--- config.mk ---
export PLATFORM = asap7
export DESIGN_NAME = divider16_seq
export DESIGN_NICKNAME = d
export VERILOG_FILES = /design/src/rtl/divider16_seq.sv
export SDC_FILE = /design/constraint.sdc
export NUM_CORES = 1
export LEC_CHECK = 0
export BUFFER_PORTS_ARGS = -buffer_cell BUFx2_ASAP7_75t_R
export CORE_ASPECT_RATIO = 2
export CORE_MARGIN = 1
export CORE_UTILIZATION = 61
export CORNER = TC
export CTS_BUF_LIST = BUFx8_ASAP7_75t_R
export DETAILED_ROUTE_END_ITERATION = 10
export PLACE_DENSITY = 0.84
export SYNTH_ARGS = -nofsm -noshare
export SYNTH_HDL_FRONTEND = slang
export SYNTH_SLANG_ARGS = --single-unit
--- constraint.sdc ---
# times in ps, capacitances in fF
create_clock -name CLK -period 385 [get_ports CLK]
set_input_delay 19.25 -clock CLK [delete_from_list [all_inputs] [get_ports CLK]]
set_output_delay 19.25 -clock CLK [all_outputs]
set_load 3 [all_outputs]
--- src/rtl/divider16_seq.sv ---
// Iterative restoring divider: one subtract-and-shift step per clock, WIDTH steps per operation.
// Define DIVIDER_SIGNED_EN for two's-complement operands (magnitude divide plus sign fix-up).
module divider16_seq #(
  parameter int WIDTH = 16
) (
  input  logic             CLK,
  input  logic             RST,
  input  logic             START,
  input  logic [WIDTH-1:0] DIVIDEND,
  input  logic [WIDTH-1:0] DIVISOR,
  output logic             BUSY,
  output logic             DONE,
  output logic [WIDTH-1:0] QUOTIENT,
  output logic [WIDTH-1:0] REMAINDER,
  output logic             DIV_BY_ZERO
);
  typedef enum logic [1:0] {IDLE, CALC, FINISH} state_t;
  localparam int CW = $clog2(WIDTH);

  state_t           state_q;
  logic [CW-1:0]    cnt_q;
  logic [WIDTH-1:0] prem_q, quo_q, dvs_q;
  logic [WIDTH-1:0] quot_q, rem_q;
  logic             busy_q, done_q, dbz_q;
  logic [WIDTH:0]   trial;
  logic [WIDTH-1:0] prem_d, quo_d;

`ifdef DIVIDER_SIGNED_EN
  logic qneg_q, rneg_q;

  function automatic logic [WIDTH-1:0] mag(input logic [WIDTH-1:0] v);
    return v[WIDTH-1] ? (~v + WIDTH'(1)) : v;
  endfunction

  function automatic logic [WIDTH-1:0] apply_sign(input logic [WIDTH-1:0] m, input logic neg);
    return neg ? (~m + WIDTH'(1)) : m;
  endfunction
`endif

  // The shifted-out top bit joins the partial remainder, so the trial needs WIDTH+1 bits.
  always_comb begin
    trial = {prem_q, quo_q[WIDTH-1]} - {1'b0, dvs_q};
    if (!trial[WIDTH]) begin
      prem_d = trial[WIDTH-1:0];
      quo_d  = {quo_q[WIDTH-2:0], 1'b1};
    end else begin
      prem_d = {prem_q[WIDTH-2:0], quo_q[WIDTH-1]};
      quo_d  = {quo_q[WIDTH-2:0], 1'b0};
    end
  end

  always_ff @(posedge CLK) begin
    if (RST) begin
      state_q <= IDLE;
      cnt_q   <= '0;
      prem_q  <= '0;
      quo_q   <= '0;
      dvs_q   <= '0;
      quot_q  <= '0;
      rem_q   <= '0;
      busy_q  <= 1'b0;
      done_q  <= 1'b0;
      dbz_q   <= 1'b0;
`ifdef DIVIDER_SIGNED_EN
      qneg_q  <= 1'b0;
      rneg_q  <= 1'b0;
`endif
    end else begin
      done_q <= 1'b0;
      case (state_q)
        IDLE: begin
          if (START) begin
            if (DIVISOR == '0) begin
              state_q <= FINISH;
              done_q  <= 1'b1;
              quot_q  <= '1;
              rem_q   <= DIVIDEND;
              dbz_q   <= 1'b1;
            end else begin
              state_q <= CALC;
              busy_q  <= 1'b1;
              cnt_q   <= '0;
              prem_q  <= '0;
`ifdef DIVIDER_SIGNED_EN
              quo_q   <= mag(DIVIDEND);
              dvs_q   <= mag(DIVISOR);
              qneg_q  <= DIVIDEND[WIDTH-1] ^ DIVISOR[WIDTH-1];
              rneg_q  <= DIVIDEND[WIDTH-1];
`else
              quo_q   <= DIVIDEND;
              dvs_q   <= DIVISOR;
`endif
            end
          end
        end
        CALC: begin
          prem_q <= prem_d;
          quo_q  <= quo_d;
          cnt_q  <= cnt_q + CW'(1);
          if (cnt_q == CW'(WIDTH-1)) begin
            state_q <= FINISH;
            busy_q  <= 1'b0;
            done_q  <= 1'b1;
            dbz_q   <= 1'b0;
`ifdef DIVIDER_SIGNED_EN
            quot_q  <= apply_sign(quo_d, qneg_q);
            rem_q   <= apply_sign(prem_d, rneg_q);
`else
            quot_q  <= quo_d;
            rem_q   <= prem_d;
`endif
          end
        end
        FINISH:  state_q <= IDLE;
        default: state_q <= IDLE;
      endcase
    end
  end

  assign BUSY        = busy_q;
  assign DONE        = done_q;
  assign QUOTIENT    = quot_q;
  assign REMAINDER   = rem_q;
  assign DIV_BY_ZERO = dbz_q;
endmodule

Word level (Yosys, flattened, before mapping)
Index checks and enable logic that the tools add are counted.
- register bits after elaboration: 89
- RAM bits: 0
- memories: 0
- memory bits (read-only): 0
- latch bits: 0
- input port bits: 35
- eq/ne operators: 6
- $add $sub $neg: 2
- shift operators: 0
- reduce and logical (&&, ||, !) cells: 8
- bitwise gates (word level): 1
- multipliers: 0
- divide/modulo/power cells: 0
- multiplexer cells: 34
- magnitude comparators: 0
- operators by type and width (kind ; count):
    $mux W16 ; 11
    $pmux W16 S2 ; 4
    $sub A17 B16 Y17 ; 1
    $logic_not A16 Y1 ; 1
    $mux W1 ; 9
    $mux W4 ; 2
    $ne A2 B2 Y1 const B ; 4
    $pmux W4 S2 ; 1
    $reduce_and A4 Y1 ; 2
    $mux W2 ; 3
    $pmux W1 S2 ; 3
    $reduce_and A3 Y1 ; 2
    $add A4 B1 Y4 const B ; 1
    $eq A4 B4 Y1 const B ; 1
    $pmux W2 S2 ; 1
    $eq A2 B1 Y1 const B ; 1
    $logic_not A2 Y1 ; 1
    $reduce_and A2 Y1 ; 1
    $reduce_bool A2 Y1 ; 1
    $not A1 Y1 ; 1

Longest topological paths before layout
- depth after elaboration: 4
- gate-level depth with buffers: 10
- depth with buffers taken out: 10

Least setup slack after synthesis
OpenSTA, ideal clock, no wires.
- path type: reg2reg
- start point: register dvs_q[0]
- end point: register prem_q[13]
- data arrival time: 349.8 ps
- slack: 16.9 ps
- cell stages (with the launch flop): 11
- buffers on the path: 0
- path through: DFFHQNx1 INVx1 AND2x2 FAx1 MAJx2 OA211x2 OAI21x1 AND3x1 OA21x2 AO32x1 OA21x2
- longest elaborated chain between the ends: 3
- RTL lines (element ; line ; RTL):
    from (decl) ; 22 ; logic [WIDTH-1:0] prem_q, quo_q, dvs_q;
    from (signal assigned) ; 58 ; dvs_q <= '0;
    from (signal assigned) ; 91 ; dvs_q <= DIVISOR;
    $sub A17 B16 Y17 ; 42 ; trial = {prem_q, quo_q[WIDTH-1]} - {1'b0, dvs_q};
    $mux W16 ; 43 ; if (!trial[WIDTH]) begin
    $pmux W16 S2 ; 70 ; case (state_q)
    to (signal assigned) ; 97 ; prem_q <= prem_d;
    to (decl) ; 22 ;
Every way passes these cells.
A chain may end at the register's enable or synchronous reset.

Worst setup path in the final report
- start point: register dvs_q[0]
- end point: register prem_q[15]
Same word-level chain as after synthesis.

==> results list <==
* Status: finished, final reports clean
* Worst endpoint required time: 420 ps
- Number of nets in the layout: 739
- After synthesis, the cell types taking the most area are DFFHQNx1_ASAP7_75t_R, AOI211x1_ASAP7_75t_R, OA21x2_ASAP7_75t_R, OA211x2_ASAP7_75t_R, NAND2x1_ASAP7_75t_R.
* Part of the total power dissipated in combinational logic: 41.4%
* Dominant cell by count in the synthesized netlist: DFFHQNx1_ASAP7_75t_R
* Max cap viols: 0
- The clock passes through at most 2 buffers.
* ANT nets after route: 0
- The top cell type by area accounts for 32.8% of the synthesized area.
- For this run, the top clock speed supported by timing is 2.65 GHz.
* H-Tree Level Count: 3
- The total count of hold-check failures in the final report was 0.
* Critical path start-end classification: register to register
- The cell sitting at the root of the clock tree is a BUFx8_ASAP7_75t_R.
* Post-route fraction of the period consumed by the critical path: 97.8%
- The die is 18.1 µm tall.
* M2 Wirelength: 523 µm
- Counting flops and latches in the post-synthesis netlist gives 89.
* VDD IR max: 3460 µV
* Mean number of vias per cell: 7.26
- For the final routed database, the setup TNS stands at 0 ps.
- Ranked by instance count, the synthesized netlist is headed by DFFHQNx1_ASAP7_75t_R, INVx1_ASAP7_75t_R, OA21x2_ASAP7_75t_R.
* YS warnings: 1
- Most used DFF post-synth: DFFHQNx1_ASAP7_75t_R
* DR pass1 iterations: 4
* Worst endpoint data arrival time: 412 ps
- Area post-placement: 86.9 µm²
- Number of instances in the synthesized netlist: 615
* Proportion of layout cells with a drive suffix above 1: 41.7%
- Post-synth cell types: 43
* Initial standard-cell utilization of the core: 62.1%
* Skew-Pair Late Insertion Delay: 56 ps
* Cell type with the highest aggregate area in the netlist: DFFHQNx1_ASAP7_75t_R
- Net load switching power: 0.000328 W
* Lkg Pwr: 76.6 nW
* Number of setup violations in the final report: 0
- Max_slew headroom: 44.3%
- Sequential power share: 37.9%
* Area delta synth->final: 14.7%
* I/O Buffers: 69
* M4 Routed Length: 131 µm
- The finished cells cover 90.7 µm².
* Number of buffers created by CTS: 9
* Async S/R FF share, synth: 0%
- In this run, the clock network consumes 20.7% of the power.
- The count of pins over their slew limit was 0.
- In the global route stage, overall resource usage came out at 11.5%.
- Net Sw Frac: 35.5%
- Internal power comes to 0.000596 W.
* Pin count of the biggest net entering global routing: 51
* Post-route minimum period: 377 ps
* Via count of the routed design: 5,990
- 0 antenna diodes ended up in the layout.
- Sequential elements use 32.8% of the synthesized area.
- For this run, design rule violations remaining after detail routing come to 0.
* Tightest Pin Transition: 178 ps
- For this design the top-level I/O count stands at 70.
- The worst setup path is captured at a register.
* Overall power consumption: 0.000924 W
- TritonCTS built the clock tree.
- After floorplanning, the core was divided into 59 placement rows.
- Sum of overflow across all layers after global routing: 0
- Global-route wire length before repair: 2690 µm
* Cell count after placement: 789
- Non-Filler Instances: 825
- Clock-pin slew was measured on the worst setup and hold paths at 21 ps.
- The floorplan step defined a die boundary enclosing 182 µm².
* CP max FO: 6
* Clock Skew: 4.51 ps
* Via count of the first global-routing pass: 5,750
- Average cell area after synthesis: 0.129 µm²
- In this run the cell area of the synthesized design comes to 79.0 µm².
* Die width: 10.0 µm
- Weighted congestion at the end of routability-driven global placement: 0.558
- The routed design uses 957 µm of M3 wire.
* Aggregate routed wire length: 1680 µm
- Post-Syn Nets: 651
* Kind of launch point of the worst setup path: register
- Unrepaired setup endpoints after global routing: yes
- Detailed placement ended at an HPWL of 1300 µm.
- Pwr per Cell Area: 10,200 mW/mm²
- The clock drives 89 sinks.
- In this run the standard cell core region covers 127 µm².
- Average wire per standard cell: 2.04 µm
- The tightest min-delay check is of the input pin to register type.
- For this block, the initial DRC count from the detailed router was 119.
## worst max-delay path, cell delays in order, from the launching register on
cell and delay, ps:
DFFHQNx1_ASAP7_75t_R 58, INVx1_ASAP7_75t_R 16, AND2x2_ASAP7_75t_R 24, FAx1_ASAP7_75t_R 25, MAJx2_ASAP7_75t_R 40, OA211x2_ASAP7_75t_R 38, OA21x2_ASAP7_75t_R 31, OR3x1_ASAP7_75t_R 36
AO21x2_ASAP7_75t_R 36, OA211x2_ASAP7_75t_R 36, AOI211x1_ASAP7_75t_R 16
## cell usage in the layout (no fill, tap or decap), types with 5 or more instances in the layout
cell                  netlist  layout
AO21x1_ASAP7_75t_R         40      40
OR2x2_ASAP7_75t_R           5       5
XNOR2x2_ASAP7_75t_R        20      20
BUFx2_ASAP7_75t_R          31      85
OA21x2_ASAP7_75t_R         58      58
OR4x1_ASAP7_75t_R           8       8
BUFx3_ASAP7_75t_R           3      24
OA211x2_ASAP7_75t_R        41      41
OR3x1_ASAP7_75t_R          20      20
BUFx8_ASAP7_75t_R           0       9
AOI211x1_ASAP7_75t_R       34      34
INVx1_ASAP7_75t_R          72      72
AND2x2_ASAP7_75t_R         26      26
AO221x1_ASAP7_75t_R         7       7
AND3x1_ASAP7_75t_R         26      25
NAND2x1_ASAP7_75t_R        53      53
AO22x1_ASAP7_75t_R         15      15
OAI21x1_ASAP7_75t_R         7       7
AND4x1_ASAP7_75t_R          6       6
DFFHQNx1_ASAP7_75t_R       89      89
AOI21x1_ASAP7_75t_R        13      13
## per-stage QoR
step	util, %	setup WS [ps]	hold slack [ps]
floorplan	-	16.9	38.7
global placement	68.3	14.9	56.0
detailed placement	68.3	6.62	56.0
CTS	70.9	5.87	9.38
global route	71.2	-3.19	7.42
finish	71.2	8.33	8.30
## per-layer routing
metal / part of all wire (%) / track usage (%)
M2: 31 / 21.4
M3: 57 / 27.6
M4: 7.8 / 2.34
M5: 4.0 / 3.64
M6: 0 / 0
M7: 0 / 0
## registers in the layout, indices dropped and copies added, names as in the netlist
register and flops:
QUOTIENT 16, REMAINDER 16, dvs_q 16, prem_q 16
quo_q 16, cnt_q 4, state_q 2, BUSY 1
DIV_BY_ZERO 1, DONE 1
## power groups by stage
| stage | Combinational [W] | Clock (W) | Sequential [W] |
|---|---|---|---|
| floorplan | 0.000315 | 0 | 0.000357 |
| global placement | 0.000368 | 0 | 0.000360 |
| detailed placement | 0.000372 | 0 | 0.000360 |
| CTS | 0.000376 | 0.000191 | 0.000351 |
| global route | 0.000397 | 0.000199 | 0.000352 |
| finish | 0.000383 | 0.000192 | 0.000350 |
## cell families (layout without fill, tap and decap cells)
logic type      count (synthesis)  in the layout  synth area share (%)
compound gates                230            230                  35.1
simple gates                  159            159                  18.6
buf+inv                       108            200                  7.54
flops                          89             89                  32.8
xor+xnor                       26             26                  5.31
fa+ha+maj                       3              3                 0.590
## final cells by class
cell class / count / area, µm²
Multi-Input combinational cell: 418 / 47.1
Sequential cell: 89 / 26.0
Clock inverter: 6 / 0.539
Tap cell: 118 / 3.44
Timing Repair Buffer: 113 / 8.88
Clock buffer: 9 / 1.57
Inverter: 72 / 3.15
Fill cell: 719 / 36.6
## path summary, 6_finish.rpt
path         slack (ps)            to   startpoint  depth (start not counted)
max                   8    prem_q[15]     dvs_q[0]                         10
min                   8  REMAINDER[1]  DIVIDEND[1]                          4
max reg2reg           8    prem_q[15]     dvs_q[0]                         10
min reg2reg          58   QUOTIENT[3]  QUOTIENT[3]                          1
## what timing repair did
item	4_1_cts	5_1_grt
setup buffers	0	5
resized for setup	0	1
hold buffers	16	0
setup endpoints to repair	0	13
endpoints found under the hold margin	16	0
(Power assumes the default switching activity.)
